File: src/rtl/regfile_scoreboard.sv
// Register-file hazard scoreboard: per-register outstanding-write counters plus a global total.
// issue_ready is combinational; state and outputs settle one edge after issue/wb. Optional macro: SCOREBOARD_WB_BYPASS_EN.
module regfile_scoreboard #(
    parameter int CNT_W     = 2,
    parameter int TOTAL_MAX = 8,
    parameter int TOT_W     = 4
) (
    input  logic             clock,
    input  logic             reset,
    input  logic             issue_valid,
    input  logic [4:0]       issue_rs1,
    input  logic             issue_rs1_used,
    input  logic [4:0]       issue_rs2,
    input  logic             issue_rs2_used,
    input  logic [4:0]       issue_rd,
    input  logic             issue_rd_write,
    output logic             issue_ready,
    input  logic             wb_valid,
    input  logic [4:0]       wb_rd,
    input  logic             flush,
    output logic [31:0]      busy_mask,
    output logic [TOT_W-1:0] outstanding,
    output logic             error
);

    localparam logic [CNT_W-1:0] CNT_MAX = '1;

    logic [CNT_W-1:0] cnt_q [32];
    logic [CNT_W-1:0] cnt_d [32];
    logic [TOT_W-1:0] total_q, total_d;
    logic             error_q, error_d;

    logic             wb_hit, wb_bad, issue_inc;
    logic [CNT_W-1:0] eff_rs1, eff_rs2;
    logic [TOT_W-1:0] eff_total;
    logic             rs1_haz, rs2_haz, rd_blk;

    // x0 is never counted, so a wb to x0 always lands in wb_bad.
    assign wb_hit = wb_valid && (cnt_q[wb_rd] != '0);
    assign wb_bad = wb_valid && !wb_hit;

`ifdef SCOREBOARD_WB_BYPASS_EN
    assign eff_rs1   = cnt_q[issue_rs1] - CNT_W'(wb_hit && (wb_rd == issue_rs1));
    assign eff_rs2   = cnt_q[issue_rs2] - CNT_W'(wb_hit && (wb_rd == issue_rs2));
    assign eff_total = total_q - TOT_W'(wb_hit);
`else
    assign eff_rs1   = cnt_q[issue_rs1];
    assign eff_rs2   = cnt_q[issue_rs2];
    assign eff_total = total_q;
`endif

    assign rs1_haz = issue_rs1_used && (issue_rs1 != 5'd0) && (eff_rs1 != '0);
    assign rs2_haz = issue_rs2_used && (issue_rs2 != 5'd0) && (eff_rs2 != '0);
    assign rd_blk  = issue_rd_write && (issue_rd != 5'd0) &&
                     ((cnt_q[issue_rd] == CNT_MAX) || (eff_total == TOT_W'(TOTAL_MAX)));

    assign issue_ready = !flush && !rs1_haz && !rs2_haz && !rd_blk;
    assign issue_inc   = issue_valid && issue_ready && issue_rd_write && (issue_rd != 5'd0);

    always_comb begin
        for (int r = 0; r < 32; r++) begin
            cnt_d[r] = cnt_q[r];
            if (flush) begin
                cnt_d[r] = '0;
            end else if (issue_inc && (issue_rd == 5'(r)) && !(wb_hit && (wb_rd == 5'(r)))) begin
                cnt_d[r] = cnt_q[r] + 1'b1;
            end else if (wb_hit && (wb_rd == 5'(r)) && !(issue_inc && (issue_rd == 5'(r)))) begin
                cnt_d[r] = cnt_q[r] - 1'b1;
            end
        end
    end

    always_comb begin
        total_d = total_q;
        if (flush) begin
            total_d = '0;
        end else if (issue_inc && !wb_hit) begin
            total_d = total_q + 1'b1;
        end else if (wb_hit && !issue_inc) begin
            total_d = total_q - 1'b1;
        end
    end

    // A writeback arriving with a flush is discarded, so it cannot flag an error either.
    assign error_d = error_q || (wb_bad && !flush);

    always_ff @(posedge clock) begin
        if (!reset) begin
            for (int r = 0; r < 32; r++) cnt_q[r] <= '0;
            total_q <= '0;
            error_q <= 1'b0;
        end else begin
            for (int r = 0; r < 32; r++) cnt_q[r] <= cnt_d[r];
            total_q <= total_d;
            error_q <= error_d;
        end
    end

    always_comb begin
        busy_mask = '0;
        for (int r = 0; r < 32; r++) busy_mask[r] = (cnt_q[r] != '0);
    end

    assign outstanding = total_q;
    assign error       = error_q;

endmodule

File: config.mk
export PLATFORM = ihp-sg13g2
export DESIGN_NAME = regfile_scoreboard
export DESIGN_NICKNAME = d
export VERILOG_FILES = /design/src/rtl/regfile_scoreboard.sv
export SDC_FILE = /design/constraint.sdc
export NUM_CORES = 1
export LEC_CHECK = 0
export BUFFER_PORTS_ARGS = -buffer_cell sg13g2_buf_2
export CORE_MARGIN = 20
export CORE_UTILIZATION = 55
export DETAILED_ROUTE_END_ITERATION = 7
export HOLD_SLACK_MARGIN = 0.06
export PLACE_DENSITY_LB_ADDON = 0.25
export SKIP_CTS_REPAIR_TIMING = 1
export SLEW_MARGIN = 10
export SYNTH_ARGS = -nofsm -noshare
export SYNTH_HDL_FRONTEND = slang
export SYNTH_SLANG_ARGS = --single-unit
File: constraint.sdc
create_clock -name clock -period 2.4 [get_ports clock]
set_clock_uncertainty 0.05 [all_clocks]
set_input_delay 0.12 -clock clock [delete_from_list [all_inputs] [get_ports clock]]
set_output_delay 0.12 -clock clock [all_outputs]
set_load 0.03 [all_outputs]
# ---- Yosys cells after proc, flatten, opt, wreduce, memory -nomap -nowiden
# Memory sizes are Yosys's and may differ from the RTL's.
# Cells that the tools add are included.
dict set report classes {
  multipliers 0
  reduce_logical 259
  n_shift 0
  n_addsub 66
  n_eq_ne 64
  n_lt_le_gt_ge 0
  n_mux 132
  n_div 0
  bitwise_logic 33
}
# operator n
set op_table {}
lappend op_table {{2-to-1 mux 2 bit} 128}
lappend op_table {{equality test 5 bit, second input constant} 32}
lappend op_table {{logical AND 1 bit} 145}
lappend op_table {{equality test 5 x 4 -> 1 bit, second input constant} 16}
lappend op_table {{nonzero test 2 bit} 36}
lappend op_table {{zero test 1 bit} 70}
lappend op_table {{adder 2 x 1 -> 2 bit, second input constant} 32}
lappend op_table {{subtractor 2 x 1 -> 2 bit, second input constant} 32}
lappend op_table {{equality test 5 x 3 -> 1 bit, second input constant} 8}
lappend op_table {{bitwise OR 1 bit} 32}
lappend op_table {{equality test 5 x 2 -> 1 bit, second input constant} 4}
lappend op_table {{nonzero test 5 bit} 3}
lappend op_table {{equality test 5 x 1 -> 1 bit, second input constant} 2}
lappend op_table {{zero test 5 bit} 2}
lappend op_table {{2-to-1 mux 4 bit} 2}
lappend op_table {{adder 4 x 1 -> 4 bit, second input constant} 1}
lappend op_table {{equality test 4 bit, second input constant} 1}
lappend op_table {{subtractor 4 x 1 -> 4 bit, second input constant} 1}
lappend op_table {{equality test 2 bit, second input constant} 1}
lappend op_table {{logical OR 1 bit} 2}
lappend op_table {{2-to-1 mux 1 bit} 2}
lappend op_table {{OR reduction 2 bit} 1}
lappend op_table {{NOT 1 bit} 1}
dict set report word_totals {
  mem_bits_rw 64
  word_cells 557
  romBits 0
  ff_bits 5
  input_bits 28
  output_inout_bits 38
  latch_bits 0
  memories 1
}
# memory words word_bits read_ports rd_ports_with_merged_regs write_ports line
set mem_list {}
lappend mem_list {cnt_q 32 2 36 0 32 28} ;# logic [CNT_W-1:0] cnt_q [32];

# ---- Longest topological paths before layout
# Gate-level depths: netlist of the first run.
dict set report logic_depth {
  word_depth 17
  ltp_mapped 14
}

# ---- Least setup slack after synthesis of the first run
# OpenSTA, ideal clock, no wires.
dict set report synth_path {
  kind {register -> register}
  from {memory cnt_q[21][0]}
  to {register total_q[3] (netlist: outstanding[3])}
  required_time_ns 2.228
  period_less_slack_ns 1.710
  path_buffers 3
  path_stages_with_launch 13
  t_arrival_ns 1.539
  setup_slack_ns 0.690
  path_cell_list {dfrbpq_1 > buf_8 > or2_1 > mux2_1 > mux4_1 > a22oi_1 > a21o_2 > nand3_1 > buf_4 > buf_8 > nor2b_1 > a22oi_1 > mux2_1}
}
# element line
set synth_lines {}
lappend synth_lines {{start, declared} 28}
lappend synth_lines {{end signal, assigned} 94} ;# total_q <= total_d;
lappend synth_lines {{end, declared} 30} ;# logic [TOT_W-1:0] total_q, total_d;

==> flow_metrics.py, run 1 <==
metrics = {
    "outcome": {
        "status": "complete, but fails checks",
        "violations": "fanout limit",
    },
    "power": {
        "power_density_mw_per_mm2": 266,
        "vdd_drop_max_v": 0.0434,
        "leakage_nw": 537,
    },
    "route": {
        "post_drt_wl_per_cell_um": 30.9,
        "via_per_inst": 6.69,
        "first_pass_iters": 4,
        "drt_iter0_markers": 476,
        "ant_nets": 0,
        "wirelength_um": 27900,
        "vias": 6030,
        "remaining_drc_errors": 0,
    },
    "synthesis": {
        "syn_area_mm2": 0.0114,
        "synth_cells": 763,
        "yosys_warnings": 1,
        "synth_top_area_share": 0.298,
        "synthTopCellsByCount": "dfrbpq_1 (69), o21ai_1 (64), nand2_1 (61), nor2_1 (50), a21oi_1 (49)",
        "synthFlopType": "dfrbpq_1",
        "synth_xor_area_frac": 0.0741,
        "synth_cell_types": 44,
        "synth_comb_area_leader": "simple AND/OR/NAND/NOR gates",
        "synth_top_area_cell": "dfrbpq_1",
        "muxShareOfSynthArea": 0.0974,
        "seq_area_frac_synth": 0.298,
        "ys_top_cells_by_area": "dfrbpq_1 (30%), mux4_1 (6.7%), xnor2_1 (6.0%)",
        "synth.most_common_cell": "dfrbpq_1",
        "yosys.area_share.simple": 0.289,
        "synth_compound_area_frac": 0.123,
        "synth.ff_latch_count": 69,
        "synth.avg_cell_area_um2": 14.9,
    },
    "critical_path": {
        "critPathLaunchType": "flop",
        "crit_family": "simple AND/OR/NAND/NOR gates",
        "endpoint_kind": "flop",
        "slowest_stage": "nor4_1",
        "max_stage_delay_ns": 0.34,
        "cp_cell_sequence": "nor2_2 -> inv_1 -> mux4_1 -> mux2_1 -> a22oi_1 -> a21o_2 -> nand2_2 -> buf_1 -> nor4_1 -> xnor2_1 -> nor2_1",
        "path_class": "reg2reg",
        "crit_fanout": 7,
        "worstPathRequired_ns": 2.52,
        "worstPathArrival_ns": 2.26,
        "path_buf_inv": 2,
    },
    "placed_design": {
        "io_buffers": 65,
        "dp.cells": 873,
        "dpl.hpwl_um": 22400,
        "routabilityCongestion": 0.576,
        "dpl_cell_area_mm2": 0.0117,
        "dp_slack_ns": 0.273,
    },
    "floorplanning": {
        "io_pins": 66,
        "core_area_mm2": 0.0201,
        "die_h_um": 184,
        "rows": 37,
        "initial_utilization": 0.566,
        "die_w_um": 184,
        "die-area_mm2": 0.0338,
        "nWellTaps": 0,
    },
    "sta": {
        "fin_crit_sh": 0.892,
        "finalSetupViolCount": 0,
        "rsz0062_at_grt": "no",
        "tightest_slew_ns": 0.384,
        "fin_ws_ns": 0.260,
        "slew_violations": 0,
        "hold_ws_ns": 0.135,
        "slew_headroom": 0.847,
        "finalHoldViolations": 0,
        "period_minus_slack_ns": 2.14,
        "fanout_violations": 1,
        "fin_tns_setup_ns": 0,
        "max_freq_mhz": 467,
    },
    "layout": {
        "num-nets-final": 921,
        "fin_cells": 902,
        "stdcell_area_mm2": 0.0125,
        "area_growth_pct": 10.4,
        "layout-drive-gt1-share": 0.145,
        "antennaDiodeCount": 0,
    },
    "flow_run": {
        "max_cap_viol_count": 0,
    },
    "worst_hold_path": {
        "worstHoldPathType": "in2reg",
    },
    "clock_network": {
        "clk_pin_slew_ns": 0.03,
        "cts_num_sinks": 69,
        "clkLatencyLatePin_ns": 0.30,
        "cts_tree": "built",
        "cts_buffers": 17,
        "cts_root_buf": "buf_8",
        "clockBufferDepth": 2,
        "htreeDepth": 4,
    },
    "global_routing": {
        "grt_pass1_wl_um": 41600,
        "grt_overflow": 0,
        "antenna_found_initial": 0,
        "grt_pass1_vias": 5821,
        "grt_usage": 0.111,
        "grt_max_degree": 17,
    },
}
-- sequential cells by signal, indices dropped and copies added (netlist names) --
signal       cells
cnt_q           64
error            1
outstanding      4
-- tightest hold or removal path, delay by kind of cell --
family	cells	cell delay, ns
and+or+nand+nor	2	0.21
buffers and inverters	1	0.09
AOI/OAI and AO/OA	1	0.03
-- power by group --
part | internal (mW) | switching [mW]
clock | 1.01 | 0.448
combinational | 0.115 | 0.191
sequential | 1.56 | 0.00560
-- cells by family after synthesis --
group | count (synthesis)
AND/OR/NAND/NOR | 340
AO/OA/AOI/OAI | 142
XOR/XNOR | 58
other | 1
multiplexers | 39
flip-flops | 69
buffers and inverters | 114
-- layer usage --
layer,global-route usage,wire length [µm],up-vias
Metal1,-,-,2904
Metal2,0.268,13000,2789
Metal3,0.180,12700,331
Metal4,0.00497,2070,6
Metal5,0.00104,112,-
-- layout make-up --
class	count	area (µm²)
inverters	43	254
clock inverters	11	59.9
clock buffers	17	749
flip-flops and latches	69	3380
tie cells	69	501
repair buffers	114	974
fillers	1057	7530
multi-input cells	579	6630
-- placed cells by master, fill, tap and decap left out, types with 2 or more instances in the layout --
cell,n
dfrbpq_1,69
tiehi,69
buf_2,67
o21ai_1,64
nand2_1,61
inv_1,51
nor2_1,50
a21oi_1,49
xnor2_1,47
buf_1,45
and2_1,33
nor3_1,26
nand4_1,21
or2_1,20
mux4_1,20
nand3_1,20
mux2_1,19
or3_1,17
buf_16,16
nor2_2,13
nor2b_1,13
nor3_2,12
nand2b_1,12
nor4_1,11
xor2_1,11
a221oi_1,9
a22oi_1,9
a21o_1,8
nor4_2,6
and3_1,5
nand3b_1,4
and4_1,4
and2_2,3
or4_1,3
or2_2,2
nand2_2,2
nor2b_2,2
a21oi_2,2
buf_8,2
-- path summary, 6_finish.rpt --
kind	startpoint	end	slack [ns]	cells after the start
max	cnt_q[15][1]	cnt_q[30][0]	0.26	11
min	flush	cnt_q[13][1]	0.14	4
max reg2reg	cnt_q[15][1]	cnt_q[30][0]	0.26	11
min reg2reg	cnt_q[0][1]	cnt_q[0][1]	0.25	2
-- through the flow --
stage | util | power (mW)
after floorplan | - | 1.83
after global placement | 0.584 | 1.87
after detailed placement | 0.584 | 1.88
after CTS | 0.624 | 3.34
after global routing | 0.625 | 3.42
final | 0.625 | 3.34
(Power assumes the default switching activity.)
==> run 2: changes to the inputs <==
==> constraint.sdc (replaced) <==
create_clock -name clock -period 2.4 [get_ports clock]
set_clock_uncertainty 0.05 [all_clocks]
set_input_delay 0 -clock clock [delete_from_list [all_inputs] [get_ports clock]]
set_output_delay 0 -clock clock [all_outputs]
set_load 0.03 [all_outputs]
==> run 2 against run 1 <==
Compared with the run above: first-iteration DRC count decreased by 8.2%; global-route usage hardly changed; die area is the same; power fell by 0.26%; the flow still finishes with violations (fanout limit); routed wire length decreased by 0.65%; sequential share of layout area shrank 0.12 points; critical endpoint is now cnt_q[5][1]; clock-buffer cell count did not move; worst setup slack better by 0.028 ns.
==> flow_metrics.py, run 2 (same netlist as run 1, synthesis figures left out) <==
metrics = {
    "layout": {
        "mostFrequentLayoutCells": "dfrbpq_1 (69), tiehi (69), buf_2 (68), o21ai_1 (64), nand2_1 (61)",
        "num-nets-final": 927,
        "antennaDiodeCount": 0,
        "fin_util": 0.628,
        "n_fill_cell": 1093,
        "area_growth_pct": 10.9,
        "layout-drive-gt1-share": 0.144,
        "top_register": "cnt_q",
        "largest_reg_flops": 64,
    },
    "sta": {
        "slew_violations": 0,
        "tightest_slew_ns": 0.395,
        "rsz0062_at_grt": "no",
        "finalSetupViolCount": 0,
        "fanout_violations": 1,
        "period_minus_slack_ns": 2.11,
        "fin_tns_setup_ns": 0,
        "max_freq_mhz": 473,
        "finalHoldViolations": 0,
        "fin_ws_ns": 0.288,
        "slew_headroom": 0.843,
        "hold_ws_ns": 0.0563,
        "fin_crit_sh": 0.880,
    },
    "floorplanning": {
        "die_h_um": 184,
        "die_w_um": 184,
        "die-area_mm2": 0.0338,
        "io_pins": 66,
        "nWellTaps": 0,
        "initial_utilization": 0.566,
        "rows": 37,
        "core_area_mm2": 0.0201,
    },
    "route": {
        "via_per_inst": 6.65,
        "post_drt_wl_per_cell_um": 30.5,
        "wirelength_um": 27700,
        "remaining_drc_errors": 0,
        "drt_iter0_markers": 437,
        "ant_nets": 0,
        "vias": 6034,
        "first_pass_iters": 5,
    },
    "critical_path": {
        "reg2reg_to": "cnt_q[5][1]",
        "timing.rr.start": "cnt_q[29][0]",
        "r2r_setup_slack_ns": 0.29,
        "path_class": "reg2reg",
        "worstPathArrival_ns": 2.21,
        "worstPathRequired_ns": 2.50,
        "crit_start": "cnt_q[29][0]",
        "crit_fanout": 7,
        "endpoint_kind": "flop",
        "critPathLaunchType": "flop",
        "r2r_cells": 11,
        "endpoint": "cnt_q[5][1]",
    },
    "placed_design": {
        "dp_slack_ns": 0.367,
        "dpl.hpwl_um": 22500,
        "routabilityCongestion": 0.562,
        "io_buffers": 65,
    },
    "clock_network": {
        "clk_pin_slew_ns": 0.03,
        "clockBufferDepth": 2,
        "clkLatencyLatePin_ns": 0.30,
        "cts_root_buf": "buf_8",
        "cts_buffers": 17,
        "htreeDepth": 4,
        "cts_num_sinks": 69,
        "cts_tree": "built",
    },
    "outcome": {
        "violations": "fanout limit",
        "status": "complete, but fails checks",
    },
    "global_routing": {
        "grt_busiest_layer": "Metal2",
        "grt_use_metal3": 0.185,
        "grt_pass1_vias": 6014,
        "grt_usage": 0.111,
        "antenna_found_initial": 0,
        "grtUsagemetal4": 0.00672,
        "grt_pass1_wl_um": 41700,
        "grt_max_degree": 17,
        "metal2_usage": 0.262,
        "grt_overflow": 0,
    },
    "power": {
        "power_mw": 3.33,
        "leakage_nw": 526,
        "power_density_mw_per_mm2": 264,
        "vdd_drop_max_v": 0.00379,
    },
    "worst_hold_path": {
        "worstHoldPathType": "in2reg",
    },
    "flow_run": {
        "max_cap_viol_count": 0,
    },
}
-- run 2: cell types whose count changed in the layout (fill, tap and decap cells not counted), sizes merged --
cell,before,now
buf,130,133
dlygate4sd3,1,4
-- run 2: layer usage --
layer	routed length, µm	vias to the layer above
Metal4	2380	4
Metal1	-	2923
Metal3	13000	356
Metal5	35	-
Metal2	12300	2751
-- run 2: where the power goes --
group	total, mW	internal (mW)	switching, mW
combinational	0.310	0.118	0.192
sequential	1.57	1.56	0.00517
clock	1.45	1.01	0.435
-- run 2: layout make-up --
| class | count | area [µm²] | area share |
|---|---|---|---|
| Clock inverter | 11 | 59.9 | 0.00475 |
| Sequential cell | 69 | 3380 | 0.268 |
| Tie cell | 69 | 501 | 0.0397 |
| Timing Repair Buffer | 120 | 1030 | 0.0818 |
| Clock buffer | 17 | 749 | 0.0595 |
| Multi-Input combinational cell | 579 | 6630 | 0.526 |
| Inverter | 43 | 254 | 0.0202 |
-- run 2: worst min path at each step --
stage / start / to / slack [ns] / cells after the start
floorplan: reset / error / 0.04 / 1
global route: issue_rd[3] / cnt_q[8][1] / 0.08 / 4
detailed placement: reset / error / 0.14 / 2
CTS: reset / error / -0.19 / 2
finish: wb_rd[4] / cnt_q[15][0] / 0.06 / 5
global placement: reset / error / 0.13 / 2
-- run 2: through the flow --
stage,cell area [µm²],cells
2_1_floorplan,11900,831
3_3_place_gp,11700,876
3_5_place_dp,11700,876
4_1_cts,12500,904
5_1_grt,12600,908
6_report,12600,908
-- run 2: worst max-delay path: stages (launching register included) --
cell	delay (ns)
dfrbpq_1	0.21
nor2_1	0.23
a21oi_1	0.13
mux4_1	0.23
a22oi_1	0.10
a21o_2	0.15
nand3_1	0.14
buf_1	0.18
buf_1	0.17
nor3_2	0.15
a21oi_1	0.08
nor4_2	0.13
==> run 3: changes to the inputs <==
MAX_ROUTING_LAYER = Metal4   (was not set)
==> run 3 against run 2 <==
Compared with the run above: the flow still finishes with violations (fanout limit); cell count unchanged; combinational power about the same; non-clock buffer count unchanged; highest routed layer is now Metal4; die area unchanged; critical path depth unchanged; sequential share of layout area unchanged; clock power about the same; sequential power about the same; worst hold slack worse by 0.0041 ns; register-to-register slack about the same.
==> flow_metrics.py, run 3 (same netlist as run 1, synthesis figures left out) <==
metrics = {
    "outcome": {
        "status": "complete, but fails checks",
        "violations": "fanout limit",
    },
    "floorplanning": {
        "die_w_um": 184,
        "nWellTaps": 0,
        "die_h_um": 184,
        "io_pins": 66,
        "rows": 37,
        "initial_utilization": 0.566,
        "core_area_mm2": 0.0201,
        "die-area_mm2": 0.0338,
    },
    "global_routing": {
        "grt_overflow": 0,
        "grt_max_degree": 17,
        "grt_pass1_vias": 6043,
        "grt_pass1_wl_um": 41900,
        "antenna_found_initial": 0,
        "grt_usage": 0.155,
    },
    "power": {
        "power_mw": 3.34,
        "vdd_drop_max_v": 0.00379,
        "leakage_nw": 526,
        "power_density_mw_per_mm2": 265,
    },
    "layout": {
        "mostFrequentLayoutCells": "dfrbpq_1 (69), tiehi (69), buf_2 (68), o21ai_1 (64), nand2_1 (61)",
        "layout-drive-gt1-share": 0.144,
        "top_register": "cnt_q",
        "largest_reg_flops": 64,
        "antennaDiodeCount": 0,
        "area_growth_pct": 10.9,
        "num-nets-final": 927,
    },
    "sta": {
        "fanout_violations": 1,
        "fin_crit_sh": 0.877,
        "tightest_slew_ns": 0.429,
        "finalSetupViolCount": 0,
        "max_freq_mhz": 475,
        "hold_ws_ns": 0.0522,
        "slew_headroom": 0.829,
        "rsz0062_at_grt": "no",
        "period_minus_slack_ns": 2.11,
        "fin_tns_setup_ns": 0,
        "slew_violations": 0,
        "finalHoldViolations": 0,
    },
    "route": {
        "ant_nets": 0,
        "via_per_inst": 6.69,
        "vias": 6079,
        "drt_iter0_markers": 440,
        "wirelength_um": 27800,
        "remaining_drc_errors": 0,
        "first_pass_iters": 5,
        "post_drt_wl_per_cell_um": 30.6,
    },
    "clock_network": {
        "cts_num_sinks": 69,
        "htreeDepth": 4,
        "cts_root_buf": "buf_8",
        "clkLatencyLatePin_ns": 0.30,
        "cts_buffers": 17,
        "clk_pin_slew_ns": 0.03,
        "clockBufferDepth": 2,
        "cts_tree": "built",
    },
    "critical_path": {
        "worstPathRequired_ns": 2.50,
        "crit_fanout": 7,
        "endpoint_kind": "flop",
        "max_stage_delay_ns": 0.23,
        "slowest_stage": "nor2_1",
        "path_class": "reg2reg",
        "crit_family": "simple AND/OR/NAND/NOR gates",
        "cp_cell_sequence": "nor2_1 -> a21oi_1 -> mux4_1 -> a22oi_1 -> a21o_2 -> nand3_1 -> buf_1 -> buf_1 -> nor3_2 -> a21oi_1 -> nor4_2",
        "r2r_setup_slack_ns": 0.29,
        "critPathLaunchType": "flop",
        "worstPathArrival_ns": 2.20,
        "path_buf_inv": 2,
    },
    "placed_design": {
        "routabilityCongestion": 0.702,
        "io_buffers": 65,
        "dpl.hpwl_um": 22500,
    },
    "worst_hold_path": {
        "worstHoldPathType": "in2reg",
    },
    "flow_run": {
        "max_cap_viol_count": 0,
    },
}
run 3: worst paths after layout:
path                  end          from  cells after the start
max           cnt_q[5][1]  cnt_q[29][0]                     11
min          cnt_q[15][0]      wb_rd[4]                      5
max reg2reg   cnt_q[5][1]  cnt_q[29][0]                     11
min reg2reg   cnt_q[0][1]   cnt_q[0][1]                      2
run 3: through the flow:
step                setup slack [ns]  instance area [µm²]  utilization  cells
floorplan                      0.690                11900            -    831
global placement               0.394                11700        0.584    876
detailed placement             0.367                11700        0.584    876
CTS                            0.352                12500        0.625    904
global route                   0.178                12600        0.628    908
finish                         0.294                12600        0.628    908
run 3: per-layer routing:
layer   up-vias  wire length, µm  global-route usage
Metal5        -                0                   -
Metal4        0             2030             0.00699
Metal3      321            13000               0.185
Metal2     2832            12700               0.263
Metal1     2926                -                   -
run 3: worst register-to-register path, stage delays in order (launching register included):
cell	delay [ns]
dfrbpq_1	0.21
nor2_1	0.23
a21oi_1	0.12
mux4_1	0.23
a22oi_1	0.10
a21o_2	0.15
nand3_1	0.14
buf_1	0.18
buf_1	0.17
nor3_2	0.15
a21oi_1	0.08
nor4_2	0.13
run 3: layout make-up:
cell class	instances	area, µm²
fill	1093	7470
multi-input combinational	579	6630
sequential	69	3380
timing repair buffer	120	1030
clock buffer	17	749
tie	69	501
inverter	43	254
clock inverter	11	59.9
run 3: power breakdown:
part	internal, mW	total, mW	switching [mW]
clock network	1.01	1.46	0.444
logic	0.118	0.311	0.193
registers	1.56	1.57	0.00519
total	2.69	3.34	0.642
